## src/rtl/idma_channel_arbiter.sv

```systemverilog
// idma_channel_arbiter
//   Round-robin arbiter that funnels NumChannels DMA frontends into one
//   backend. A granted request is locked until it handshakes, so the
//   forwarded burst stays stable. Each accepted request's channel index goes
//   into an in-order FIFO. That FIFO routes the backend's completion pulses
//   back to the channel that issued the request.
//
// Ports
//   clk_i, rst_ni            clock, synchronous active-low reset
//   burst_req_i/valid_i      per-channel requests
//   ready_o                  per-channel accept (only the granted lane)
//   burst_req_o/valid_o      request forwarded to the backend
//   ready_i                  backend accept
//   trans_complete_i         backend in-order completion pulse
//   trans_complete_o         per-channel completion pulse
//   outstanding_o, idle_o    issued-but-incomplete count, count == 0
//   err_o                    completion arrived with nothing outstanding

// Per-channel output lane: decodes grant/head into this channel's strobes.
module idma_arb_lane #(
  parameter int unsigned CW  = 2,
  parameter int unsigned Idx = 0
) (
  input  logic [CW-1:0] i_grant,
  input  logic          i_ready_en,
  input  logic [CW-1:0] i_head,
  input  logic          i_pop,
  output logic          o_ready,
  output logic          o_done
);
  assign o_ready = i_ready_en & (i_grant == CW'(Idx));
  assign o_done  = i_pop      & (i_head  == CW'(Idx));
endmodule

module idma_channel_arbiter #(
  parameter int unsigned NumChannels    = 4,
  parameter int unsigned MaxOutstanding = 8,
  parameter type         burst_req_t    = logic,
  localparam int unsigned OW = $clog2(MaxOutstanding + 1)
) (
  input  logic                         clk_i,
  input  logic                         rst_ni,
  input  burst_req_t [NumChannels-1:0] burst_req_i,
  input  logic       [NumChannels-1:0] valid_i,
  output logic       [NumChannels-1:0] ready_o,
  output burst_req_t                   burst_req_o,
  output logic                         valid_o,
  input  logic                         ready_i,
  input  logic                         trans_complete_i,
  output logic       [NumChannels-1:0] trans_complete_o,
  output logic       [OW-1:0]          outstanding_o,
  output logic                         idle_o,
  output logic                         err_o
);
  localparam int unsigned CW = (NumChannels    > 1) ? $clog2(NumChannels)    : 1;
  localparam int unsigned PW = (MaxOutstanding > 1) ? $clog2(MaxOutstanding) : 1;

  // arbitration state
  logic [CW-1:0] r_rr_ptr;
  logic          r_locked;
  logic [CW-1:0] r_lock_idx;

  // completion-order FIFO of channel indices
  logic [CW-1:0] r_fifo [MaxOutstanding];
  logic [PW-1:0] r_rd_ptr, r_wr_ptr;
  logic [OW-1:0] r_count;

  logic [CW-1:0] w_grant;
  logic          w_has_grant;
  logic [CW:0]   w_cand;
  logic          w_full, w_empty;
  logic          w_hs, w_push, w_pop;
  logic          w_ready_en;
  logic [CW-1:0] w_head;

  function automatic logic [PW-1:0] ptr_inc(input logic [PW-1:0] p);
    // explicit wrap so non-power-of-two depths work
    return (p == PW'(MaxOutstanding - 1)) ? '0 : p + PW'(1);
  endfunction

  // Grant: a locked index wins outright; otherwise the first valid channel
  // at or after r_rr_ptr. The loop runs downward so the smallest offset is
  // the last assignment and therefore wins.
  always_comb begin
    w_grant     = '0;
    w_has_grant = 1'b0;
    w_cand      = '0;
    if (r_locked) begin
      w_grant     = r_lock_idx;
      w_has_grant = 1'b1;
    end else begin
      for (int i = NumChannels - 1; i >= 0; i--) begin
        w_cand = {1'b0, r_rr_ptr} + (CW+1)'(i);
        if (w_cand >= (CW+1)'(NumChannels))
          w_cand = w_cand - (CW+1)'(NumChannels);
        if (valid_i[w_cand[CW-1:0]]) begin
          w_grant     = w_cand[CW-1:0];
          w_has_grant = 1'b1;
        end
      end
    end
  end

  assign w_full     = (r_count == OW'(MaxOutstanding));
  assign w_empty    = (r_count == '0);
  assign w_head     = r_fifo[r_rd_ptr];

  assign valid_o     = w_has_grant & valid_i[w_grant] & ~w_full;
  assign burst_req_o = w_has_grant ? burst_req_i[w_grant] : '0;
  assign w_ready_en  = w_has_grant & ready_i & ~w_full;

  assign w_hs   = valid_o & ready_i;
  assign w_push = w_hs;
  // A completion with nothing outstanding is an error, not a pop.
  assign w_pop  = trans_complete_i & ~w_empty;
  assign err_o  = trans_complete_i &  w_empty;

  assign outstanding_o = r_count;
  assign idle_o        = w_empty;

  for (genvar g = 0; g < NumChannels; g++) begin : g_lane
    idma_arb_lane #(
      .CW  (CW),
      .Idx (g)
    ) u_lane (
      .i_grant    (w_grant),
      .i_ready_en (w_ready_en),
      .i_head     (w_head),
      .i_pop      (w_pop),
      .o_ready    (ready_o[g]),
      .o_done     (trans_complete_o[g])
    );
  end

  // FIFO storage needs no reset: the pointers/count define what is live.
  always_ff @(posedge clk_i) begin
    if (w_push) r_fifo[r_wr_ptr] <= w_grant;
  end

  always_ff @(posedge clk_i) begin
    if (!rst_ni) begin
      r_rr_ptr   <= '0;
      r_locked   <= 1'b0;
      r_lock_idx <= '0;
      r_rd_ptr   <= '0;
      r_wr_ptr   <= '0;
      r_count    <= '0;
    end else begin
      if (w_push) r_wr_ptr <= ptr_inc(r_wr_ptr);
      if (w_pop)  r_rd_ptr <= ptr_inc(r_rd_ptr);
      // push never happens while full, pop never while empty
      case ({w_push, w_pop})
        2'b10:   r_count <= r_count + OW'(1);
        2'b01:   r_count <= r_count - OW'(1);
        default: r_count <= r_count;
      endcase

      if (w_hs) begin
        r_locked <= 1'b0;
        r_rr_ptr <= (w_grant == CW'(NumChannels - 1)) ? '0 : w_grant + CW'(1);
      end else if (r_locked && !valid_i[r_lock_idx]) begin
        // frontend withdrew; arbitrate afresh next cycle
        r_locked <= 1'b0;
      end else if (valid_o && !ready_i) begin
        r_locked   <= 1'b1;
        r_lock_idx <= w_grant;
      end
    end
  end

endmodule

```

## config.mk

```make
export PLATFORM = asap7
export DESIGN_NAME = idma_channel_arbiter
export DESIGN_NICKNAME = d
export VERILOG_FILES = /design/src/rtl/idma_channel_arbiter.sv
export SDC_FILE = /design/constraint.sdc
export NUM_CORES = 1
export LEC_CHECK = 0
export ABC_AREA = 0
export BUFFER_PORTS_ARGS = -buffer_cell BUFx2_ASAP7_75t_R
export CAP_MARGIN = 5
export CORE_ASPECT_RATIO = 0.7
export CORE_MARGIN = 1.5
export CORE_UTILIZATION = 50
export CORNER = BC
export DETAILED_ROUTE_END_ITERATION = 10
export PLACE_DENSITY = 0.72
export RECOVER_POWER = 50
export SLEW_MARGIN = 20
export SYNTH_ARGS = -nofsm -noshare
export SYNTH_HDL_FRONTEND = slang
export SYNTH_SLANG_ARGS = --single-unit
```

## constraint.sdc

```tcl
# times in ps, capacitances in fF
create_clock -name clk_i -period 510 [get_ports clk_i]
set_input_delay 25.5 -clock clk_i [delete_from_list [all_inputs] [get_ports clk_i]]
set_output_delay 25.5 -clock clk_i [all_outputs]
set_load 1 [all_outputs]
```

==> metrics, run 1 <==
worst setup path end=outstanding_o[2]$_SDFFE_PN0P_; H-Tree Depth=2; core area=a little over 60 sq um; critical path type=reg2reg; Final Max Tran Viols=0; remaining routing DRC violations=0; Syn Area/Cell=between 0.1 and 0.15 sq um; final setup fails=0; minimum clock period=~350 ps; Die Y=between 9 and 10 um; Arrival @ worst endpoint=about 380 ps; largest net degree at the start of global routing=18; CTS Buffer Depth=2; uppermost layer routed=M5; final-stage net count=285; peak supply drop=about 3300 uV; final worst setup slack=165 ps; Gates resized, CTS repair=0; Most common cell on crit path=AO21x1; Yosys reg bits=34; post-CTS setup repair buffer count=0; port bufs=27; most common cell in the netlist=DFFHQNx1; sequential power share=between 30% and 40%; Ports=28; clock share of power=around 13%; combinational power share=52.1%; HP Class=in2reg; CTS Buf Count=5; share of the synthesized area in the top cell type=between 30% and 40%; Max-slew headroom=approximately 69%; Pwr Density=about 16000 nW/um^2; gr usage total=under 10%; RSZ-0062 raised after global routing=false; drt first pass iters=4; WP buf/inv=1; Internal Power=0.321 mW; most common library cells after synthesis=34 x DFFHQNx1, 33 x INVx1, 23 x NAND2x1, 17 x AND2x2, 17 x BUFx2; Worst Max-Slew Pin Slew=98.8 ps; Critical Path Stages=12; Synth Flop Type=DFFHQNx1; drt wl/cell=1.81 um; sw frac=39.3%; Post-synth ARST share=0%; hpwl dp=around 450 um; share of layout cells above drive strength 1=approximately a third; TNS Setup=0 ps; WP data required=~540 ps; crit path capture type=register; pre-CTS setup slack=167 ps; Diodes inserted=0; leakage power=between 20 and 25 nW; reg2reg path depth=12; Cell Area, Synth=between 30 and 40 sq um; Worst setup SP type=register; Synth-to-Final Area Change=7.73%; DR WL M4=roughly 60 um; crit-path cells=NOR2x1 > AO32x1 > AO21x1 > OAI21x1 > AO211x2 > AO31x2 > INVx1 > FAx1 > AO21x1 > OR4x1 > AND4x1 > AO21x1; reg2reg start=r_rr_ptr[0]$_SDFFE_PN0P_; grt ovf=0; Clk Latency, worst-skew pair=about 38 ps; Worst path top cell family by delay=compound AO/OA/AOI/OAI gates; sequential fraction of the synthesis area=31.9%; Psw=0.208 mW; clk sinks=34; Worst Skew=roughly 3.2 ps; CP peak stage delay=54 ps; initial DRC count=68; die area=~120 sq um; Syn Inst Count=260; minimum setup slack among reg-to-reg paths=165 ps; first-pass GRT wire length=roughly 960 um; Initial Utilization=about half; MaxCap Viol Count=0; vias in the first global route=between 2000 and 2500; largest area contributor in the netlist=DFFHQNx1; Period Utilization, post-route=approximately two thirds; Crit. Startpoint=r_rr_ptr[0]$_SDFFE_PN0P_; final hold vios=0; FP Rows=24; syn nets=273; CTS tree=done; final wirelength=580 um; CP max FO=17; yosys warns=1; placer congestion estimate=0.517; wl on M2=256 um; status=completed; Synth area leaders=DFFHQNx1 32%, NAND2x1 6.5%, AOI21x1 6.0%; clock-pin slew on the worst setup and hold paths=between 20 and 25 ps; Root Driver=BUFx2; via-per-instance ratio=7.23; Crit Reg-Reg Endpoint=outstanding_o[2]$_SDFFE_PN0P_; Die X=~12 um; cts-stage hold buffer count=0; Antenna Nets Post-Route=0; slowest cell on the critical path=DFFHQNx1; Via Count=about 2300; Yosys cell types=30; WL M3=around 250 um; highest clock rate=roughly 2900 MHz
==> how the worst min path moves through the flow <==
stage | from | to | slack, ps | cells after the start
after floorplan | rst_ni | outstanding_o[1]$_SDFFE_PN0P_ | 28 | 2
after global placement | r_fifo[3][1]$_DFFE_PP_ | r_fifo[3][1]$_DFFE_PP_ | 36 | 1
after detailed placement | r_fifo[3][1]$_DFFE_PP_ | r_fifo[3][1]$_DFFE_PP_ | 36 | 1
after CTS | rst_ni | r_locked$_SDFFE_PP0P_ | 13 | 2
after global routing | rst_ni | r_locked$_SDFFE_PP0P_ | 12 | 2
final | rst_ni | r_locked$_SDFFE_PP0P_ | 13 | 2
==> state kept, by name (all words and copies together), names as in the netlist, named ones only <==
| register | flops |
|---|---|
| outstanding_o | 4 |
| r_lock_idx | 2 |
| r_fifo | 16 |
| r_rd_ptr | 3 |
| r_wr_ptr | 3 |
| r_locked | 1 |
| r_rr_ptr | 2 |
==> worst reg2reg max path, delay by kind of cell (launching register included) <==
family / cells / stage delay (ps)
and+or+nand+nor: 3 / 57
DFF: 1 / 54
adders and majority gates: 1 / 26
AOI/OAI and AO/OA: 7 / 186
buffers and inverters: 1 / 16
==> power by group through the flow <==
stage	registers, mW	logic, mW	clock network (mW)
6_report	0.185	0.276	0.0679
5_1_grt	0.188	0.289	0.0713
4_1_cts	0.185	0.277	0.0683
3_5_place_dp	0.190	0.277	0
3_3_place_gp	0.190	0.275	0
2_1_floorplan	0.180	0.252	0
==> cell type report <==
type,count,area (sq um)
Fill cell,337,27.4
Multi-Input combinational cell,171,18.0
Sequential cell,34,9.91
Timing Repair Buffer,27,1.97
Inverter,33,1.44
Tap cell,48,1.40
Clock buffer,8,0.787
==> kinds of logic after synthesis <==
| kind of cell | synth area share (%) |
|---|---|
| AND/OR/NAND/NOR | 28.8 |
| AO/OA/AOI/OAI | 25.9 |
| buffers and inverters | 10.2 |
| flip-flops | 31.9 |
| XOR/XNOR | 2.58 |
| adder cells (fa/ha/maj) | 0.656 |
==> placed cells by master (no fill, tap or decap) <==
master / instances
OA222x2: 1
XOR2x2: 1
AO21x1: 16
OR3x1: 9
AOI211x1: 2
OAI22x1: 1
FAx1: 1
OR5x1: 2
NOR2x1: 6
BUFx2: 33
BUFx12: 1
NAND2x1: 23
XNOR2x2: 4
BUFx4f: 1
AND4x1: 14
AOI21x1: 16
OA22x2: 1
DFFHQNx1: 34
AND3x1: 14
OA211x2: 16
AO211x2: 2
AND2x2: 17
AO31x2: 2
INVx1: 33
AO32x1: 1
OAI21x1: 3
OA21x2: 7
AND5x1: 2
OR4x1: 10
==> layer usage <==
layer	track usage, %	up-vias
M1	-	926
M2	15.4	1246
M3	11.0	129
M4	2.54	19
M5	1.76	0
M6	0	0
M7	0	-
==> stage by stage <==
step / utilization (%) / cells / instance area [sq um] / power, mW / hold slack [ps]
floorplan: - / 260 / 31.1 / 0.432 / 28.1
global placement: 53.8 / 313 / 32.8 / 0.466 / 36.2
detailed placement: 53.8 / 313 / 32.8 / 0.467 / 36.3
CTS: 55.1 / 321 / 33.5 / 0.531 / 12.5
global route: 55.1 / 321 / 33.5 / 0.549 / 12.5
finish: 55.1 / 321 / 33.5 / 0.529 / 12.9
No activity file was read; power rests on OpenSTA's default activity.
==> inputs of run 2 (changes only) <==
--- a/config.mk
+++ b/config.mk
@@ -13,7 +13,7 @@
 export CORE_UTILIZATION = 50
 export CORNER = BC
 export DETAILED_ROUTE_END_ITERATION = 10
-export PLACE_DENSITY = 0.72
+export PLACE_DENSITY = 0.74
 export RECOVER_POWER = 50
 export SLEW_MARGIN = 20
 export SYNTH_ARGS = -nofsm -noshare
==> constraint.sdc (replaced) <==
# times in ps, capacitances in fF
create_clock -name clk_i -period 310 [get_ports clk_i]
set_input_delay 15.5 -clock clk_i [delete_from_list [all_inputs] [get_ports clk_i]]
set_output_delay 15.5 -clock clk_i [all_outputs]
set_load 1 [all_outputs]
==> metrics, run 2 (synthesis results as in run 1) <==
crit path capture type=register; Ports=28; CP max FO=6; MaxCap Viol Count=0; Clk Latency, worst-skew pair=39 ps; Arrival @ worst endpoint=340 ps; final wirelength=601 um; Pwr Density=around 28000 nW/um^2; Synth-to-Final Area Change=11.3%; wl on M2=274 um; FP Rows=24; via-per-instance ratio=7.09; clk sinks=34; Via Count=between 2000 and 2500; placer congestion estimate=0.572; hold path endpoint=r_locked$_SDFFE_PP0P_; clock-pin slew on the worst setup and hold paths=27 ps; cts-stage hold buffer count=0; TNS Setup=0 ps; CTS tree=done; WP data required=roughly 350 ps; hpwl dp=465 um; Crit Reg-Reg Endpoint=outstanding_o[2]$_SDFFE_PN0P_; CTS Buffer Depth=2; final-stage net count=292; CTS Buf Count=5; vias in the first global route=2057; Diodes inserted=0; drt wl/cell=around 1.8 um; core area=around 61 sq um; post-CTS setup repair buffer count=0; WHS Path Cells=2; die area=119 sq um; Worst Skew=about 3.1 ps; Fill cells=about 330; Die X=about 12 um; max reg flops=16; Root Driver=BUFx2; initial DRC count=64; leakage power=~22 nW; Antenna Nets Post-Route=0; port bufs=27; H-Tree Depth=2; status=completed; Period Utilization, post-route=between 90% and 100%; grt ovf=0; minimum setup slack among reg-to-reg paths=~9.7 ps; Post-Layout Inst Area=34.7 sq um; share of layout cells above drive strength 1=33.2%; DR WL M4=about 61 um; Worst Max-Slew Pin Slew=102 ps; Worst setup SP type=register; largest net degree at the start of global routing=18; most frequent cells in the layout=34 x DFFHQNx1, 33 x INVx1, 33 x BUFx2; Max-slew headroom=between 60% and 70%; Gates resized, CTS repair=0; Die Y=approximately 9.6 um; most common cell after layout, fill and taps aside=DFFHQNx1; minimum clock period=between 300 and 400 ps; DP Area=between 30 and 40 sq um; HP Class=in2reg; WL M3=around 250 um; critical path type=reg2reg; Final Max Tran Viols=0; Biggest register=r_fifo; reg2reg path depth=12; first-pass GRT wire length=slightly below 1000 um; gr usage total=around 6.3%; drt first pass iters=2; RSZ-0062 raised after global routing=false; final hold vios=0; peak supply drop=between 6000 and 7000 uV; final setup fails=0; min-delay src=rst_ni; remaining routing DRC violations=0; reg2reg start=r_rr_ptr[0]$_SDFFE_PN0P_; highest clock rate=about 3300 MHz; Initial Utilization=between 50% and 60%
-- run 2: cell count changes in the layout (fill, tap and decap cells not counted) --
cell | before | now
BUFx4f | 1 | 0
BUFx12 | 1 | 0
BUFx3 | 0 | 6
BUFx24 | 0 | 2
INVx3 | 0 | 1
-- run 2: worst max-delay path: stages, from the launching register on --
cell and delay [ps]:
DFFHQNx1 47, NOR2x1 16, AO32x1 25, AO21x1 21, OA211x2 28, AO211x2 24
AO31x2 18, INVx1 16, FAx1 22, AO21x1 20, OR4x1 30, AND4x1 16
AO21x1 15
-- run 2: power by group --
| part | switching (mW) | total (mW) | internal, mW |
|---|---|---|---|
| Sequential | 0.0524 | 0.301 | 0.248 |
| Clock | 0.0651 | 0.174 | 0.109 |
| Combinational | 0.239 | 0.479 | 0.240 |
| Total | 0.357 | 0.954 | 0.597 |
-- run 2: worst max-delay path by stage --
stage                     depth (start not counted)  slack (ps)                             to                      from
after floorplan                                  12           4  outstanding_o[2]$_SDFFE_PN0P_  r_rr_ptr[0]$_SDFFE_PN0P_
after global placement                           12          17  outstanding_o[2]$_SDFFE_PN0P_  r_rr_ptr[0]$_SDFFE_PN0P_
after detailed placement                         12          13  outstanding_o[2]$_SDFFE_PN0P_  r_rr_ptr[0]$_SDFFE_PN0P_
after CTS                                        12          15  outstanding_o[2]$_SDFFE_PN0P_  r_rr_ptr[0]$_SDFFE_PN0P_
after global routing                             12           5  outstanding_o[2]$_SDFFE_PN0P_  r_rr_ptr[0]$_SDFFE_PN0P_
final                                            12          10  outstanding_o[2]$_SDFFE_PN0P_  r_rr_ptr[0]$_SDFFE_PN0P_
-- run 2: metrics by stage --
step	total power, mW	util [%]	hold slack (ps)	std cells	worst slack, ps
after floorplan	0.711	-	18.1	260	3.86
after global placement	0.786	54.8	36.2	320	17.1
final	0.954	56.9	3.95	328	9.70
after detailed placement	0.788	54.8	36.3	320	13.4
after global routing	0.985	56.9	3.18	328	5.41
after CTS	0.958	57.0	1.91	328	15.0
-- run 2: per-layer routing --
layer	part of all wire (%)	up-vias	GRT usage, %
M7	0	-	0
M6	0	0	0
M5	3.0	0	1.87
M4	10	20	2.14
M3	41	135	10.0
M2	46	1232	16.8
M1	-	940	-
-- run 2: cell type report --
| class | instances | area, sq um | area share, % |
|---|---|---|---|
| Sequential cell | 34 | 9.91 | 28.6 |
| Multi-Input combinational cell | 171 | 18.0 | 52.0 |
| Clock inverter | 1 | 0.0729 | 0.210 |
| Inverter | 33 | 1.44 | 4.16 |
| Clock buffer | 7 | 1.24 | 3.58 |
| Tap cell | 48 | 1.40 | 4.04 |
| Timing Repair Buffer | 34 | 2.57 | 7.40 |
==> inputs of run 3 (changes only) <==
--- a/config.mk
+++ b/config.mk
@@ -18,4 +18,7 @@
 export SLEW_MARGIN = 20
 export SYNTH_ARGS = -nofsm -noshare
 export SYNTH_HDL_FRONTEND = slang
+export SYNTH_HIERARCHICAL = 1
+export SYNTH_MINIMUM_KEEP_SIZE = 0
 export SYNTH_SLANG_ARGS = --single-unit
+export TNS_END_PERCENT = 100
==> metrics, run 3 <==
final worst setup slack=0.143 ps; share of layout cells above drive strength 1=between 30% and 40%; Worst Skew=roughly 3.4 ps; pre-CTS setup slack=-3.04 ps; final setup fails=0; most frequent cells in the layout=42 x INVx1, 33 x BUFx2, 32 x DFFHQNx1; dpl cells=about 350; core area=61.6 sq um; Post-synth ARST share=0%; Biggest register=r_fifo; WHS Path Cells=2; sequential fraction of the synthesis area=a little under a third; RSZ-0062 raised after global routing=true; clock-pin slew on the worst setup and hold paths=approximately 27 ps; final hold vios=0; H-Tree Depth=2; Root Driver=BUFx2; Cell Area, Synth=31.9 sq um; Initial Utilization=between 50% and 60%; Arrival @ worst endpoint=roughly 340 ps; Synth Flop Type=DFFHQNx1; Synth-to-Final Area Change=14.3%; Synth area leaders=DFFHQNx1 31%, NAND2x1 7.1%, INVx1 5.9%; Diodes inserted=0; final wirelength=between 600 and 700 um; most common cell in the netlist=INVx1; FP Rows=24; final-stage net count=~320; CTS tree=done; slowest cell on the critical path=DFFHQNx2; vias in the first global route=approximately 2300; CTS Buf Count=5; Die Y=9.68 um; Worst Max-Slew Pin Slew=around 81 ps; leakage power=~24 nW; Ports=28; fin cells=360; Die X=around 13 um; Syn Area/Cell=approximately 0.12 sq um; critical path type=reg2reg; Worst setup SP type=register; Worst path top cell family by delay=compound AO/OA/AOI/OAI gates; drt first pass iters=3; cts-stage hold buffer count=0; yosys warns=36; syn nets=284; clk sinks=34; port bufs=27; Antenna Nets Post-Route=0; Most common cell on crit path=INVx1; Syn Inst Count=~270; gr usage total=under 10%; Yosys cell types=38; drt wl/cell=1.79 um; CTS Buffer Depth=2; placer congestion estimate=0.532; peak supply drop=between 5000 and 6000 uV; largest area contributor in the netlist=DFFHQNx1; final core occ=around three fifths; hold path endpoint=r_locked$_SDFFE_PP0P_; Pwr Density=about 26000 nW/um^2; hpwl dp=just over 500 um; first-pass GRT wire length=between 1000 and 1500 um; Crit Reg-Reg Endpoint=outstanding_o[2]$_SDFFE_PN0P_; minimum clock period=310 ps; Clk Latency, worst-skew pair=39 ps; CP max FO=4; Period Utilization, post-route=between 90% and 100%; remaining routing DRC violations=0; WP data required=342 ps; highest clock rate=3230 MHz; most common library cells after synthesis=43 x INVx1, 34 x DFFHQNx1, 26 x NAND2x1, 16 x OA211x2, 15 x AND3x1; die area=122 sq um; WP buf/inv=4; CP peak stage delay=roughly 52 ps; max reg flops=16; min-delay src=rst_ni; Fill cells=346; MaxCap Viol Count=0; via-per-instance ratio=~6.9; share of the synthesized area in the top cell type=a little under a third; grt ovf=0; minimum setup slack among reg-to-reg paths=0.1 ps; most common cell after layout, fill and taps aside=INVx1; reg2reg start=r_rr_ptr[1]$_SDFFE_PN0P_; status=completed; hold_ws=1.79 ps; crit path capture type=register; reg2reg path depth=14; initial DRC count=between 70 and 80; Via Count=2487; HP Class=in2reg; crit-path cells=BUFx3 > NAND2x2 > AO221x1 > AND3x1 > AO211x2 > AO21x2 > INVx4 > FAx1 > INVx1 > OR4x1 > AO21x1 > OA211x2 > INVx1 > OR3x1; Max-slew headroom=approximately three quarters; Final Max Tran Viols=0; Yosys reg bits=34; largest net degree at the start of global routing=17
-- run 3: area by class of cell --
cell class | count | area [sq um] | share of cell area, %
inverters | 47 | 2.17 | 5.95
clock buffers | 5 | 0.365 | 0.999
clock inverters | 3 | 0.248 | 0.679
well taps | 48 | 1.40 | 3.84
multi-input cells | 178 | 18.8 | 51.6
flip-flops and latches | 34 | 9.94 | 27.2
repair buffers | 45 | 3.53 | 9.67
-- run 3: cells by family after synthesis --
| logic type | count (synthesis) | synth area share (%) |
|---|---|---|
| simple gates | 100 | 29.6 |
| fa+ha+maj | 2 | 1.05 |
| buf+inv | 59 | 9.96 |
| flops | 34 | 31.1 |
| compound gates | 71 | 25.8 |
| xor+xnor | 5 | 2.56 |
-- run 3: worst max-delay path by stage --
stage,cells past startpoint,to,slack [ps],from
after floorplan,14,outstanding_o[2]$_SDFFE_PN0P_,-16,r_rr_ptr[0]$_SDFFE_PN0P_
after global placement,14,outstanding_o[2]$_SDFFE_PN0P_,3,r_rr_ptr[1]$_SDFFE_PN0P_
after detailed placement,14,outstanding_o[2]$_SDFFE_PN0P_,-3,r_rr_ptr[1]$_SDFFE_PN0P_
after CTS,14,outstanding_o[2]$_SDFFE_PN0P_,0.6,r_rr_ptr[1]$_SDFFE_PN0P_
after global routing,14,outstanding_o[2]$_SDFFE_PN0P_,-8,r_rr_ptr[1]$_SDFFE_PN0P_
final,14,outstanding_o[2]$_SDFFE_PN0P_,0.1,r_rr_ptr[1]$_SDFFE_PN0P_
-- run 3: power by group --
group / switching (mW) / leakage (nW) / internal, mW
Clock: 0.0643 / 0.397 / 0.0283
Combinational: 0.274 / 18.0 / 0.278
Sequential: 0.0501 / 5.35 / 0.247
Total: 0.388 / 23.7 / 0.553
-- run 3: per-stage QoR --
step | TNS (ps) | instance area, sq um | power, mW
after global routing | -7.82 | 36.5 | 0.977
final | 0 | 36.5 | 0.941
after floorplan | -16.4 | 32.0 | 0.735
after detailed placement | -3.04 | 35.6 | 0.847
after CTS | 0 | 36.2 | 0.936
after global placement | 0 | 35.6 | 0.841
-- run 3: timing repair --
item,4_1_cts,5_1_grt
setup buffers,0,3
endpoints found under the setup margin,1,1
pin swaps,0,7
gates resized for setup,1,1
-- run 3: routing by layer --
| metal | track usage, % | up-vias | wire length (um) |
|---|---|---|---|
| M1 | - | 1003 | - |
| M2 | 16.6 | 1320 | 287 |
| M3 | 11.9 | 150 | 273 |
| M4 | 2.36 | 14 | 70 |
| M5 | 1.35 | 0 | 13 |
| M6 | 0 | 0 | 0 |
| M7 | 0 | - | 0 |
